[src/rtl/cpu_pkg.sv]
// Shared sizing, opcode encoding and decoded-bundle definitions for the decode stage.
package cpu_pkg;

  localparam int unsigned NREGS  = 16;
  localparam int unsigned ADDR_W = 20;
  localparam logic [31:0] NOP    = 32'hF000_0000;

  typedef enum logic [3:0] {
    OpAluR  = 4'h0,
    OpAluI  = 4'h1,
    OpLoad  = 4'h2,
    OpStore = 4'h3,
    OpJmp   = 4'h4,
    OpJrel  = 4'h5,
    OpNop   = 4'hF
  } opcode_e;

  typedef struct packed {
    logic [3:0]  op;
    logic [3:0]  funct;
    logic [3:0]  rd;
    logic [3:0]  rs1;
    logic [3:0]  rs2;
    logic [31:0] imm;
    logic        illegal;
  } ex_bundle_t;

  function automatic logic is_illegal(logic [3:0] op);
    return (op >= 4'h6) && (op <= 4'hE);
  endfunction

  function automatic ex_bundle_t decode_instr(logic [31:0] instr);
    ex_bundle_t b;
    b.op      = instr[31:28];
    b.funct   = instr[3:0];
    b.rd      = instr[27:24];
    b.rs1     = instr[23:20];
    b.rs2     = instr[19:16];
    b.imm     = {{16{instr[15]}}, instr[15:0]};
    b.illegal = is_illegal(instr[31:28]);
    return b;
  endfunction

endpackage

[src/rtl/reg_scoreboard.sv]
// Per-register busy tracking: set on issue of a writer, cleared on writeback,
// with a two-source hazard lookup for the instruction waiting to issue.
module reg_scoreboard #(
  parameter int unsigned NREGS = 16,
  localparam int unsigned IdxW = $clog2(NREGS)
) (
  input  logic            clk,
  input  logic            rst_async_n,
  input  logic            set_en_i,
  input  logic [IdxW-1:0] set_idx_i,
  input  logic            clr_en_i,
  input  logic [IdxW-1:0] clr_idx_i,
  input  logic [IdxW-1:0] rs_a_i,
  input  logic            use_a_i,
  input  logic [IdxW-1:0] rs_b_i,
  input  logic            use_b_i,
  output logic            hazard_o
);

  logic [NREGS-1:0] busy_q, busy_d;

  always_comb begin
    busy_d = busy_q;
    if (clr_en_i) busy_d[clr_idx_i] = 1'b0;
    // Applied after the clear so a same-cycle issue and retire leave the bit set.
    if (set_en_i) busy_d[set_idx_i] = 1'b1;
    busy_d[0] = 1'b0;
  end

  always_ff @(posedge clk or negedge rst_async_n) begin
    if (!rst_async_n) begin
      busy_q <= '0;
    end else begin
      busy_q <= busy_d;
    end
  end

  always_comb begin
    hazard_o = (use_a_i && busy_q[rs_a_i]) || (use_b_i && busy_q[rs_b_i]);
  end

endmodule

[src/rtl/i_decode.sv]
// Decode stage: 2-entry PC-tagged instruction FIFO, jump resolution at the head,
// scoreboarded issue into a held output register toward execute.
module i_decode #(
  parameter int unsigned NREGS  = cpu_pkg::NREGS,
  parameter int unsigned ADDR_W = cpu_pkg::ADDR_W
) (
  input  logic              clk,
  input  logic              rst_async_n,
  input  logic [31:0]       instruction,
  output logic              fetch_en,
  output logic              load_en,
  output logic              load_offset,
  output logic [ADDR_W-1:0] load_address,
  output logic              ex_valid,
  input  logic              ex_ready,
  output logic [3:0]        ex_op,
  output logic [3:0]        ex_funct,
  output logic [3:0]        ex_rd,
  output logic [3:0]        ex_rs1,
  output logic [3:0]        ex_rs2,
  output logic [31:0]       ex_imm,
  output logic              ex_illegal,
  input  logic              wb_en,
  input  logic [3:0]        wb_rd
);

  import cpu_pkg::*;

  logic [1:0]        count_q, count_d;
  logic              rd_ptr_q, rd_ptr_d;
  logic              wr_ptr_q, wr_ptr_d;
  logic [31:0]       fifo_instr_q [2];
  logic [ADDR_W-1:0] fifo_pc_q [2];
  logic [ADDR_W-1:0] pc_q, pc_d;
  logic              squash_q;
  logic              load_en_q;
  logic [ADDR_W-1:0] load_addr_q, load_addr_d;
  logic              ex_valid_q, ex_valid_d;
  ex_bundle_t        ex_q, ex_d;

  logic [31:0]       head_instr;
  logic [ADDR_W-1:0] head_pc;
  ex_bundle_t        head;
  logic              head_valid;
  logic              redirect;
  logic [ADDR_W-1:0] target;
  logic              use_a, use_b, writes;
  logic [3:0]        rs_b;
  logic              hazard;
  logic              issue;
  logic              in_take;
  logic              enq;

  always_comb begin
    head_instr = fifo_instr_q[rd_ptr_q];
    head_pc    = fifo_pc_q[rd_ptr_q];
    head       = decode_instr(head_instr);
    head_valid = (count_q != 2'd0);

    use_a  = 1'b0;
    use_b  = 1'b0;
    writes = 1'b0;
    rs_b   = head.rs2;
    case (head.op)
      OpAluR: begin
        use_a  = 1'b1;
        use_b  = 1'b1;
        writes = 1'b1;
      end
      OpAluI, OpLoad: begin
        use_a  = 1'b1;
        writes = 1'b1;
      end
      OpStore: begin
        use_a = 1'b1;
        use_b = 1'b1;
        rs_b  = head.rd;
      end
      default: ;
    endcase

    // Jumps never reach execute; they are resolved here and flush younger words.
    redirect = head_valid && ((head.op == OpJmp) || (head.op == OpJrel));
    if (head.op == OpJmp) begin
      target = ADDR_W'(head_instr[19:0]);
    end else begin
      target = head_pc + ADDR_W'(1) + ADDR_W'(head_instr[19:0]);
    end

    issue   = head_valid && !redirect && !hazard && (!ex_valid_q || ex_ready);
    in_take = (instruction[31:28] != OpNop) && !squash_q && !redirect;
    enq     = in_take && ((count_q != 2'd2) || issue);

    if (redirect) begin
      count_d  = 2'd0;
      rd_ptr_d = 1'b0;
      wr_ptr_d = 1'b0;
      pc_d     = target;
    end else begin
      count_d  = count_q + 2'(enq) - 2'(issue);
      rd_ptr_d = rd_ptr_q ^ issue;
      wr_ptr_d = wr_ptr_q ^ enq;
      pc_d     = enq ? pc_q + ADDR_W'(1) : pc_q;
    end

    load_addr_d = redirect ? target : load_addr_q;

    ex_valid_d = ex_valid_q;
    ex_d       = ex_q;
    if (issue) begin
      ex_valid_d = 1'b1;
      ex_d       = head;
    end else if (ex_ready) begin
      ex_valid_d = 1'b0;
    end
  end

  reg_scoreboard #(
    .NREGS(NREGS)
  ) u_reg_scoreboard (
    .clk        (clk),
    .rst_async_n(rst_async_n),
    .set_en_i   (issue && writes && (head.rd != 4'd0)),
    .set_idx_i  (head.rd),
    .clr_en_i   (wb_en),
    .clr_idx_i  (wb_rd),
    .rs_a_i     (head.rs1),
    .use_a_i    (use_a),
    .rs_b_i     (rs_b),
    .use_b_i    (use_b),
    .hazard_o   (hazard)
  );

  always_ff @(posedge clk or negedge rst_async_n) begin
    if (!rst_async_n) begin
      count_q     <= 2'd0;
      rd_ptr_q    <= 1'b0;
      wr_ptr_q    <= 1'b0;
      pc_q        <= '0;
      squash_q    <= 1'b0;
      load_en_q   <= 1'b0;
      load_addr_q <= '0;
      ex_valid_q  <= 1'b0;
      ex_q        <= '0;
      for (int i = 0; i < 2; i++) begin
        fifo_instr_q[i] <= NOP;
        fifo_pc_q[i]    <= '0;
      end
    end else begin
      count_q     <= count_d;
      rd_ptr_q    <= rd_ptr_d;
      wr_ptr_q    <= wr_ptr_d;
      pc_q        <= pc_d;
      squash_q    <= redirect;
      load_en_q   <= redirect;
      load_addr_q <= load_addr_d;
      ex_valid_q  <= ex_valid_d;
      ex_q        <= ex_d;
      if (enq) begin
        fifo_instr_q[wr_ptr_q] <= instruction;
        fifo_pc_q[wr_ptr_q]    <= pc_q;
      end
    end
  end

  always_comb begin
    fetch_en     = (count_q == 2'd0);
    load_en      = load_en_q;
    load_offset  = 1'b0;
    load_address = load_addr_q;
    ex_valid     = ex_valid_q;
    ex_op        = ex_q.op;
    ex_funct     = ex_q.funct;
    ex_rd        = ex_q.rd;
    ex_rs1       = ex_q.rs1;
    ex_rs2       = ex_q.rs2;
    ex_imm       = ex_q.imm;
    ex_illegal   = ex_q.illegal;
  end

endmodule
[config.mk]
export PLATFORM = ihp-sg13g2
export DESIGN_NAME = i_decode
export DESIGN_NICKNAME = d
export VERILOG_FILES = /design/src/rtl/cpu_pkg.sv /design/src/rtl/reg_scoreboard.sv /design/src/rtl/i_decode.sv
export SDC_FILE = /design/constraint.sdc
export NUM_CORES = 1
export LEC_CHECK = 0
export BUFFER_PORTS_ARGS = -buffer_cell sg13g2_buf_2
export CORE_ASPECT_RATIO = 0.7
export CORE_UTILIZATION = 59
export CTS_CLUSTER_SIZE = 8
export DETAILED_ROUTE_END_ITERATION = 7
export PLACE_DENSITY_LB_ADDON = 0.05
export SETUP_SLACK_MARGIN = 0.4
export SLEW_MARGIN = 20
export SYNTH_ARGS = -nofsm -noshare
export SYNTH_HDL_FRONTEND = slang
export SYNTH_SLANG_ARGS = --single-unit
[constraint.sdc]
create_clock -name clk -period 2.85 [get_ports clk]
set_clock_uncertainty 0.2 [all_clocks]
set_input_delay 0.57 -clock clk [delete_from_list [all_inputs] [get_ports clk]]
set_output_delay 0.57 -clock clk [all_outputs]
set_load 0.02 [all_outputs]
== After elaboration in Yosys (flattened, before gate mapping) ==
Cells that the tools add are included.

* Bits of input ports: 40
* Output and inout port bits: 77
* Word-level logic and storage cells: 115
* Register bits: 202

* $lt $le $gt $ge: 11
* Equality and inequality tests: 7
* $add $sub $neg: 5
* Bitwise gates (word level): 7
* Multiplexer cells: 34
* Reductions and logical operators: 32

{| class="wikitable"
|+ Operator list
! cell !! number
|-
| 20-bit 2-to-1 mux || 7
|-
| 32-bit 2-to-1 mux || 4
|-
| 64-bit bitwise mux || 1
|-
| 20-bit by 1-bit adder with 20-bit output, second input constant || 2
|-
| 40-bit bitwise mux || 1
|-
| 32-bit demux with 1-bit select || 1
|-
| 16-bit 2-to-1 mux || 2
|-
| 20-bit adder || 1
|-
| 20-bit demux with 1-bit select || 1
|-
| 4-bit by 5-bit < comparator with 1-bit output, second input constant || 4
|-
| 16-bit AND || 1
|-
| 16-bit inverter || 1
|-
| 16-bit OR || 1
|-
| 1-bit logical AND || 15
|-
| 1-bit 2-to-1 mux || 11
|-
| 1-bit binary-select mux with 4-bit select || 2
|-
| 1-bit demux with 4-bit select || 2
|-
| 4-bit by 2-bit equality test with 1-bit output, second input constant || 2
|-
| 4-bit by 3-bit equality test with 1-bit output, second input constant || 2
|-
| 4-bit by 1-bit greater-or-equal comparator with 1-bit output, second input constant || 2
|-
| 2-bit nonzero test || 3
|-
| 4-bit by 1-bit equality test with 1-bit output, second input constant || 1
|-
| 2-bit greater-or-equal comparator, second input constant || 2
|-
| 4-bit by 3-bit greater-or-equal comparator with 1-bit output, second input constant || 1
|-
| other kinds (18) || 26
|}

== Depth between registers and ports, before layout ==
Gate-level depths: netlist of the first run.

* Depth after elaboration: 18
* Mapped depth: 20
* Depth with buffers taken out: 12

== Hierarchy ==
From an unflattened synthesis of the first run, not the netlist that was laid out.

* Cell total of the unflattened synthesis: 1036
* Area total of the unflattened synthesis: 19210.5 um^2

{| class="wikitable"
|+ Modules (own cells, without submodules)
! module !! times used !! sequential area each (um^2) !! cells each !! area an instance (um^2)
|-
| i_decode || 1 || 8965.0 || 939 || 17506.8
|-
| reg_scoreboard || 1 || 734.8 || 97 || 1703.7
|}

== Least setup slack after synthesis of the first run ==
Ideal clock, no wire load.

* Path type: reg-to-reg
* From: reg rd_ptr_q
* To: reg fifo_pc_q[35] (netlist bit)
* Setup slack: 0.457 ns
* Data arrival time: 2.071 ns
* Cell stages (with the launch flop): 17
* Period minus slack after synthesis: 2.393 ns
* Required time: 2.528 ns
* Buffers on the path: 6
* Library setup time: 0.122 ns
* Path through: dfrbpq_1 -> buf_16 -> nand3b_1 -> nand2_2 -> nand2_2 -> mux2_1 -> buf_4 -> mux4_1 -> mux4_1 -> a221oi_1 -> buf_2 -> o21ai_1 -> buf_4 -> nor2_2 -> buf_8 -> buf_8 -> mux2_1

* Word-level cells in the longest chain between the ends: 15
* Elaborated cells on any way between the ends: 32
* Classes of those cells: 5 x eq/ne; 10 x mux; 1 x bitwise; 16 x reduce/logical

{| class="wikitable"
|+ Ends and longest elaborated chain
! element !! RTL line !! RTL
|-
| start, declared || i_decode.sv:30 || <nowiki>logic rd_ptr_q, rd_ptr_d;</nowiki>
|-
| start signal, assigned || i_decode.sv:151 || <nowiki>rd_ptr_q <= rd_ptr_d;</nowiki>
|-
| 1-bit inverter with 2-bit output (not written as such) (*) || i_decode.sv:55 || <nowiki>head_instr = fifo_instr_q[rd_ptr_q];</nowiki>
|-
| 32-bit 2-to-1 mux (not written as such) (*) (3 in a row) || i_decode.sv:55 ||
|-
| 4-bit by 2-bit equality test with 1-bit output || i_decode.sv:64 || <nowiki>case (head.op)</nowiki>
|-
| 4-bit 2-to-1 mux || i_decode.sv:64 ||
|-
| 1-bit binary-select mux with 4-bit select || reg_scoreboard.sv:39 || <nowiki>hazard_o = (use_a_i && busy_q[rs_a_i]) || (use_b_i && busy_q[rs_b_i]);</nowiki>
|-
| 1-bit 2-to-1 mux (not written as such) || reg_scoreboard.sv:39 ||
|-
| 1-bit logical AND || reg_scoreboard.sv:39 ||
|-
| 1-bit logical OR || reg_scoreboard.sv:39 ||
|-
| 1-bit logical NOT || i_decode.sv:90 || <nowiki>issue = head_valid && !redirect && !hazard && (!ex_valid_q || ex_ready);</nowiki>
|-
| 1-bit logical AND (2 in a row) || i_decode.sv:90 ||
|-
| 1-bit logical OR || i_decode.sv:92 || <nowiki>enq = in_take && ((count_q != 2'd2) || issue);</nowiki>
|-
| 1-bit logical AND (*) || i_decode.sv:92 ||
|-
| end signal, assigned by index || i_decode.sv:161 || <nowiki>fifo_pc_q[wr_ptr_q] <= pc_q;</nowiki>
|-
| end, declared || i_decode.sv:33 || <nowiki>logic [ADDR_W-1:0] fifo_pc_q [2];</nowiki>
|}

Every way passes the cells marked *; elsewhere a longest branch is shown, timed or not. The select of a mux whose other input is x is not followed.
A chain may end at the register's enable or synchronous reset.

== Worst setup path after layout of the first run ==
* From: reg rd_ptr_q
* To: reg pc_q[5]

* Word-level cells in the longest chain between the ends: 16
* Elaborated cells on any way between the ends: 40
* Classes of those cells: 2 x add/sub; 5 x eq/ne; 15 x mux; 1 x bitwise; 17 x reduce/logical

{| class="wikitable"
|+ Ends and longest elaborated chain
! element !! RTL line !! RTL
|-
| 1-bit inverter with 2-bit output (not written as such) (*) || i_decode.sv:55, i_decode.sv:56 ||
|-
| parallel branches: the longest is 15 deep, another holds 20-bit by 1-bit adder with 20-bit output || -- ||
|-
| end signal, assigned || i_decode.sv:153 || <nowiki>pc_q <= pc_d;</nowiki>
|-
| end, declared || i_decode.sv:34 || <nowiki>logic [ADDR_W-1:0] pc_q, pc_d;</nowiki>
|}

Every way passes the cells marked *. The select of a mux whose other input is x is not followed.

==> results.cfg, run 1 <==
[synthesis]
syn_area_um2 = 19640
ys_ff_latch = 198
syn_inst = 1044
yosysSeqAreaShare_pct = 49.39
synth_top_area_share_pct = 49.39
synth_top_area_cell = dfrbpq_1
yosysWarnings = 1
synth_fp_nets = 1084
synthFlopType = dfrbpq_1
synth_top_cells_by_area = dfrbpq_1 (49%), mux2_1 (15%), o21ai_1 (5.3%)
syn_area_per_cell_um2 = 18.81
synth_cell_type_count = 39

[setup_path]
startpoint_type = flip-flop
cp.depth = 25
critical_path.endpoint_type = flip-flop
cp_max_fo = 8
crit_slowest_cell = dfrbpq_2
cp_common_cell = buf_1
arrival_ps = 2710
cp_top_family = buffers and inverters
critPathRequiredTime_ps = 2890
timing_worst_setup_path_type = flip-flop to flip-flop
reg2regPathDepth = 25
critPathBufInv = 14
slowest_delay_ps = 200

[sta]
setup_viol = 0
fmax_mhz = 374.7
final.period_utilization_pct = 93.63
slew_viol_final = 0
drv_fanout = 1
relSlewSlack_pct = 88.78
finalCriticalPeriod_ps = 2669
hold_viol = 0
hold-worst-slack_ps = 80.19
worst-slew-pin-transition_ps = 281.2
rsz0062_at_grt = true

[detailed_routing]
routed_wl_um = 41170
ant_nets = 0
drc = 0
wl_per_cell_um = 30.16
vias_per_cell = 6.335
dr.first_iter.drc_count = 506
first_pass_iters = 4
num_vias = 8647

[run]
maxCapViolCount = 0

[clock_network]
cts_tree = built
insertion_delay_ps = 380
cts.clk_slew.worst_paths_ps = 30
ctsRootBufferMaster = buf_8
cts_buffers = 49
htree_levels = 5
cts.sinks = 198
hold_buffers = 0
cts_buffer_depth = 3

[global_route]
grt_pass1_vias = 8886
grtUsageTotal_pct = 10.90
gr-total-overflow = 0
grt_pass1_wl_um = 61420
antenna_found_initial = 0
grt_max_degree = 17

[finish]
fillers = 1337
register_area_um2 = 9702
fin_nets = 1401
multi_input_area_um2 = 8807
num_antenna_cells = 0
area_delta_synth_final_pct = 26.75
final_cell_mix = dfrbpq_1 (197), buf_1 (160), mux2_1 (148)
final_common_cell = dfrbpq_1
drive_gt1_share_pct = 24.91
final_util_pct = 75.72

[die]
n_tap_cell = 0
io_pins = 117
die_h_um = 187.7
dieArea_um2 = 47490
start_util_pct = 59.74
coreArea_um2 = 32880
fp-row-count = 40
die_x_um = 253.1

[min_path]
whs_path_depth = 2
hold_class = flip-flop to flip-flop

[placed_design]
routabilityCongestion = 0.5342
portBuffers = 115
hpwl_um = 29270

[outcome]
violations = fanout limit
outcome = finished with violations
[per-stage QoR]
step / setup slack, ps / TNS, ps / area (µm²) / std cells
floorplan: 457.2 / 0 / 19640 / 1044
global placement: 81.62 / 0 / 20700 / 1202
detailed placement: -13.43 / -24.06 / 20700 / 1202
CTS: 297.1 / 0 / 23300 / 1317
global route: -21.61 / -21.61 / 24900 / 1365
finish: 181.5 / 0 / 24900 / 1365
[worst min-delay path, cell delays in order (launching register included)]
cell and delay [ps]:
dfrbpq_1 170, nand2_1 40, o21ai_1 40
[worst paths after layout]
kind,start,end,slack [ps]
worst max register to register,rd_ptr_q$_DFF_PN0_,pc_q[5]$_DFFE_PN0P_,180
worst max-delay path,rd_ptr_q$_DFF_PN0_,pc_q[5]$_DFFE_PN0P_,180
worst min-delay path,load_address[9]$_DFFE_PN0P_,load_address[9]$_DFFE_PN0P_,80
min in group asynchronous,rst_async_n,fifo_instr_q[26]$_DFFE_PN0P_,240
max in group asynchronous,rst_async_n,fifo_instr_q[36]$_DFFE_PN0P_,1470
worst min register to register,load_address[9]$_DFFE_PN0P_,load_address[9]$_DFFE_PN0P_,80
[timing repair]
| action | in CTS | in global routing |
|---|---|---|
| gates resized for setup | 89 | 130 |
| setup buffers | 60 | 48 |
| gates cloned | 0 | 0 |
| setup endpoints to repair | 189 | 195 |
| pin swaps | 42 | 54 |
[area by class of cell]
type / count / area share, %
flip-flops and latches: 198 / 38.97
multi-input cells: 718 / 35.38
repair buffers: 372 / 18.94
clock buffers: 49 / 6.042
inverters: 21 / 0.5102
clock inverters: 6 / 0.1312
tie cells: 1 / 0.02915
[kinds of logic (layout without fill, tap and decap cells)]
kind of cell | after synthesis | in the layout | share of synthesized area, %
compound gates | 216 | 216 | 10.83
xor+xnor | 42 | 42 | 3.104
buf+inv | 127 | 448 | 7.039
flops | 198 | 198 | 49.39
mux | 172 | 172 | 16.73
other cells | 1 | 1 | 0.03695
simple gates | 288 | 288 | 12.88
[registers in the layout, indices dropped and copies added, names as in the netlist, 3 cells and up]
signal                   flops
ex_rs1                       4
fifo_instr_q                64
pc_q                        20
u_reg_scoreboard.busy_q     15
ex_rd                        4
load_address                20
ex_imm                      13
ex_rs2                       4
ex_op                        4
ex_funct                     3
fifo_pc_q                   40
[synthesized netlist by cell type (15+ instances only)]
cell type  number
a21oi_1        58
a21o_1         22
xnor2_1        27
nand3_1        18
nor2_1         70
inv_1          19
dfrbpq_1      198
and2_1         20
mux2_1        161
nand2_1        77
buf_1          68
xor2_1         15
o21ai_1       114
[metal layers]
metal	wire, µm	vias to the layer above	global-route usage (%)
Metal1	-	4448	-
Metal2	19850	4026	23.40
Metal3	20380	171	20.34
Metal4	922	2	0.07294
Metal5	12	-	0
Power of run 1 is not shown: default switching activity piles up to over one toggle a cycle in this logic, so the estimate is an artifact.
==> inputs of run 2 (changes only) <==
- CORE_UTILIZATION: 59 -> 60
- CTS_BUF_LIST: unset -> sg13g2_buf_2
==> run 2 against run 1 <==
Against the previous run:
- sequential cell count did not move
- maximum frequency up 1.7%
- sequential share of layout area up 2.8 points
- count of clock-buffer cells in the layout unchanged
- register-to-register slack gained 40 ps
- largest cell class unchanged
- the run still ends with fanout limit unresolved
- critical path type unchanged
==> results.cfg, run 2 (synthesized netlist as in run 1, its figures left out) <==
[clock_network]
cts_buffer_depth = 3
cts.sinks = 198
cts_tree = built
cts.clk_slew.worst_paths_ps = 70
ctsRootBufferMaster = buf_2
htree_levels = 5
cts_buffers = 49
insertion_delay_ps = 460

[detailed_routing]
ant_nets = 0
vias_per_cell = 6.405
wl_per_cell_um = 30.39
first_pass_iters = 5
drc = 0
routed_wl_um = 40630
dr.first_iter.drc_count = 487
num_vias = 8564

[global_route]
gr-total-overflow = 0
grtUsageTotal_pct = 11.10
metal2_usage_pct = 24.96
grt_pass1_wl_um = 60660
grt_pass1_vias = 8793
grtUsagemetal3_pct = 19.84
antenna_found_initial = 0
grt_max_degree = 17
use_metal4_pct = 0.05643
busiest_layer = Metal2

[min_path]
min_to = fifo_instr_q[28]$_DFFE_PN1P_
hold_class = input pin to flip-flop
whs_path_depth = 2
worstHoldStart = instruction[28]

[die]
dieArea_um2 = 46830
fp-row-count = 39
die_x_um = 251.3
start_util_pct = 61.82
coreArea_um2 = 31770
n_tap_cell = 0
io_pins = 117
die_h_um = 186.4

[sta]
worst-slew-pin-transition_ps = 480.9
finalCriticalPeriod_ps = 2625
setup_viol = 0
drv_fanout = 1
hold_viol = 0
relSlewSlack_pct = 80.82
tns_ps = 0
fmax_mhz = 381.0
rsz0062_at_grt = true
final.period_utilization_pct = 92.09
setup_ws_ps = 225.4
slew_viol_final = 0

[outcome]
outcome = finished with violations
violations = fanout limit

[finish]
final_cell_area_um2 = 23230
largest_reg_flops = 64
largestRegisters = fifo_instr_q (64), fifo_pc_q (40)
final_cell_mix = buf_2 (199), dfrbpq_1 (197), mux2_1 (144)
final_common_cell = buf_2
fin_nets = 1373
num_antenna_cells = 0
drive_gt1_share_pct = 24.46
area_delta_synth_final_pct = 18.26
largest_register = fifo_instr_q

[setup_path]
crit_slowest_cell = dfrbpq_2
critPathBufInv = 7
rrSetupSlack_ps = 230
slowest_delay_ps = 220
reg2reg_to = load_address[16]$_DFFE_PN0P_
critPathRequiredTime_ps = 2990
critPathLaunch = rd_ptr_q$_DFF_PN0_
cp_top_family = buffers and inverters
critical_path.endpoint_type = flip-flop
cp_max_fo = 6
arrival_ps = 2760
path_cells = buf_8 -> buf_2 -> buf_8 -> buf_16 -> mux2_2 -> and3_1 -> o21ai_1 -> buf_2 -> o21ai_1 -> buf_1 -> nand2_2 -> a221oi_1 -> or3_1 -> nand3_1 -> buf_1 -> mux2_1 -> xnor2_1 -> nor2_2 -> a21o_1
reg2regPathDepth = 19
startpoint_type = flip-flop
timing_worst_setup_path_type = flip-flop to flip-flop
reg2reg_from = rd_ptr_q$_DFF_PN0_

[placed_design]
portBuffers = 115
place_ws_ps = -73.56
postPlaceCellArea_um2 = 20460
routabilityCongestion = 0.4831
hpwl_um = 29280

[run]
maxCapViolCount = 0
## run 2: through the flow
step | instances | utilization, % | hold WS (ps)
after floorplan | 1044 | - | 62.23
after global placement | 1174 | 64.38 | 72.20
after detailed placement | 1174 | 64.38 | 78.69
after CTS | 1306 | 70.00 | 56.40
after global routing | 1337 | 73.11 | 15.97
final | 1337 | 73.11 | 89.21
## run 2: worst reg2reg max path, stage delays in order, from the launching register on
cell and delay, ps:
dfrbpq_2 220, buf_8 90, buf_2 80, buf_8 80
buf_16 80, mux2_2 170, and3_1 130, o21ai_1 60
buf_2 100, o21ai_1 150, buf_1 120, nand2_2 50
a221oi_1 150, or3_1 160, nand3_1 130, buf_1 110
mux2_1 140, xnor2_1 130, nor2_2 70, a21o_1 110
## run 2: worst max-delay path by stage
stage	slack (ps)	end	cells past startpoint
after global routing	70	pc_q[16]$_DFFE_PN0P_	19
final	230	load_address[16]$_DFFE_PN0P_	19
after global placement	8	ex_imm[9]$_DFFE_PN0P_	11
after CTS	280	pc_q[13]$_DFFE_PN0P_	17
after floorplan	460	fifo_pc_q[35]$_DFFE_PN0P_	16
after detailed placement	-70	ex_imm[7]$_DFFE_PN0P_	11
## run 2: cell type report
class,count,area [µm²]
flip-flops and latches,198,9702
multi-input cells,718,8764
fillers,1331,8544
repair buffers,344,4153
clock buffers,49,444.5
inverters,21,125.2
clock inverters,6,32.66
tie cells,1,7.258
## run 2: timing repair
item                       CTS  global route
setup endpoints to repair  187           185
hold endpoints to repair     0             2
pin swaps                   52            65
hold buffers                 0             1
setup buffers               77            30
gates resized for setup    107            89
## run 2: routing by layer
layer	up-vias	wire, µm
Metal1	4367	-
Metal2	3985	20020
Metal3	208	19570
Metal4	4	981
Metal5	-	63
Power of run 2 is left out for the same reason.
==> inputs of run 3 (changes only) <==
- CORE_UTILIZATION: 60 -> 40
==> run 3 against run 2 <==
Against the previous run:
- the run still ends with fanout limit unresolved
- non-clock buffer count rose by 15
- critical path type unchanged
- critical endpoint is now pc_q[19]$_DFFE_PN0P_
- final cell count grew 1.1%
- global-route usage fell by 2.9 points
==> results.cfg, run 3 (synthesized netlist as in run 1, its figures left out) <==
[global_route]
grt_pass1_wl_um = 63190
grtUsageTotal_pct = 8.232
grt_max_degree = 17
grt_pass1_vias = 9003
antenna_found_initial = 1
gr-total-overflow = 0

[finish]
num_antenna_cells = 0
final_common_cell = dfrbpq_1
fin_cells = 1352
fillers = 2748
drive_gt1_share_pct = 23.15
largest_register = fifo_instr_q
fin_nets = 1388
largest_reg_flops = 64
area_delta_synth_final_pct = 20.18
largestRegisters = fifo_instr_q (64), fifo_pc_q (40)
final_cell_mix = dfrbpq_1 (196), buf_2 (187), mux2_1 (154)

[clock_network]
cts_buffers = 49
insertion_delay_ps = 470
cts_buffer_depth = 3
ctsRootBufferMaster = buf_2
cts.sinks = 198
cts.clk_slew.worst_paths_ps = 90
cts_tree = built
htree_levels = 5

[sta]
finalCriticalPeriod_ps = 2568
setup_viol = 0
relSlewSlack_pct = 88.70
slew_viol_final = 0
fmax_mhz = 389.4
drv_fanout = 1
hold_viol = 0
final.period_utilization_pct = 90.10
worst-slew-pin-transition_ps = 283.3
rsz0062_at_grt = true
setup_ws_ps = 282.2

[placed_design]
place_ws_ps = -21.37
routabilityCongestion = 0.4802
dp_cells = 1213
portBuffers = 115
hpwl_um = 32360

[detailed_routing]
route.metal3.wl_um = 22410
drt-metal2-wl_um = 19400
wl_metal4_um = 515
ant_nets = 0
wl_per_cell_um = 31.32
dr.first_iter.drc_count = 256
first_pass_iters = 4
num_vias = 8433
routed_wl_um = 42340
drc = 0
vias_per_cell = 6.237

[setup_path]
crit_slowest_cell = dfrbpq_2
critical_path.endpoint_type = flip-flop
startpoint_type = flip-flop
timing_worst_setup_path_type = flip-flop to flip-flop
path_cells = buf_8 -> buf_16 -> nand2b_2 -> a221oi_1 -> nor4_2 -> o21ai_1 -> buf_2 -> nand4_1 -> and4_2 -> nand3_1 -> buf_1 -> nand4_1 -> nand3_1 -> buf_4 -> mux2_1 -> a221oi_1 -> o21ai_1
cp_max_fo = 7
arrival_ps = 2720
critPathRequiredTime_ps = 3010
slowest_delay_ps = 250

[die]
die_x_um = 299.9
io_pins = 117
n_tap_cell = 0
fp-row-count = 48
start_util_pct = 40.93
dieArea_um2 = 66090
coreArea_um2 = 47990
die_h_um = 220.4

[run]
maxCapViolCount = 0

[outcome]
violations = fanout limit
outcome = finished with violations

[min_path]
hold_class = input pin to flip-flop
-- run 3: through the flow --
stage	cell area (µm²)	util, %	setup TNS [ps]	hold slack [ps]
after global routing	23600	49.19	0	1.747
after detailed placement	20770	43.28	-21.37	76.37
after global placement	20770	43.28	0	71.60
after CTS	22190	46.25	0	40.37
after floorplan	19640	-	0	62.23
final	23600	49.19	0	73.49
-- run 3: area by class of cell --
class	instances	area [µm²]	share of cell area, %
sequential	198	9703	41.11
tie	1	7.258	0.03075
timing repair buffer	359	4561	19.33
clock inverter	6	32.66	0.1384
inverter	21	125.2	0.5304
clock buffer	49	444.5	1.883
multi-input combinational	718	8729	36.98
-- run 3: worst paths after layout --
kind / startpoint / to / slack (ps) / cells past startpoint
min: instruction[30] / fifo_instr_q[62]$_DFFE_PN1P_ / 70 / 2
min in group asynchronous: rst_async_n / fifo_pc_q[32]$_DFFE_PN0P_ / 240 / 1
max: rd_ptr_q$_DFF_PN0_ / pc_q[19]$_DFFE_PN0P_ / 280 / 17
max in group asynchronous: rst_async_n / ex_funct[2]$_DFFE_PN0P_ / 1520 / 4
max reg2reg: rd_ptr_q$_DFF_PN0_ / pc_q[19]$_DFFE_PN0P_ / 280 / 17
min reg2reg: fifo_pc_q[18]$_DFFE_PN0P_ / fifo_pc_q[18]$_DFFE_PN0P_ / 90 / 2
-- run 3: repair_timing --
action	4_1_cts	5_1_grt
pin swaps	35	38
endpoints found under the hold margin	0	5
setup endpoints to repair	185	171
setup buffers	46	35
resized for setup	100	94
hold buffers	0	3
-- run 3: per-layer routing --
| layer | part of all wire (%) | up-vias | track usage [%] |
|---|---|---|---|
| Metal3 | 53 | 75 | 16.08 |
| Metal4 | 1.2 | 2 | 0 |
| Metal5 | 0.033 | - | 0 |
| Metal2 | 46 | 3957 | 16.79 |
| Metal1 | - | 4399 | - |
-- run 3: worst max-delay path: cells and delay by family, from the launching register on --
| family | cells | cell delay [ps] |
|---|---|---|
| mux | 1 | 170 |
| flops | 1 | 250 |
| buf+inv | 5 | 530 |
| compound gates | 4 | 500 |
| simple gates | 7 | 800 |
Power of run 3 is left out for the same reason.
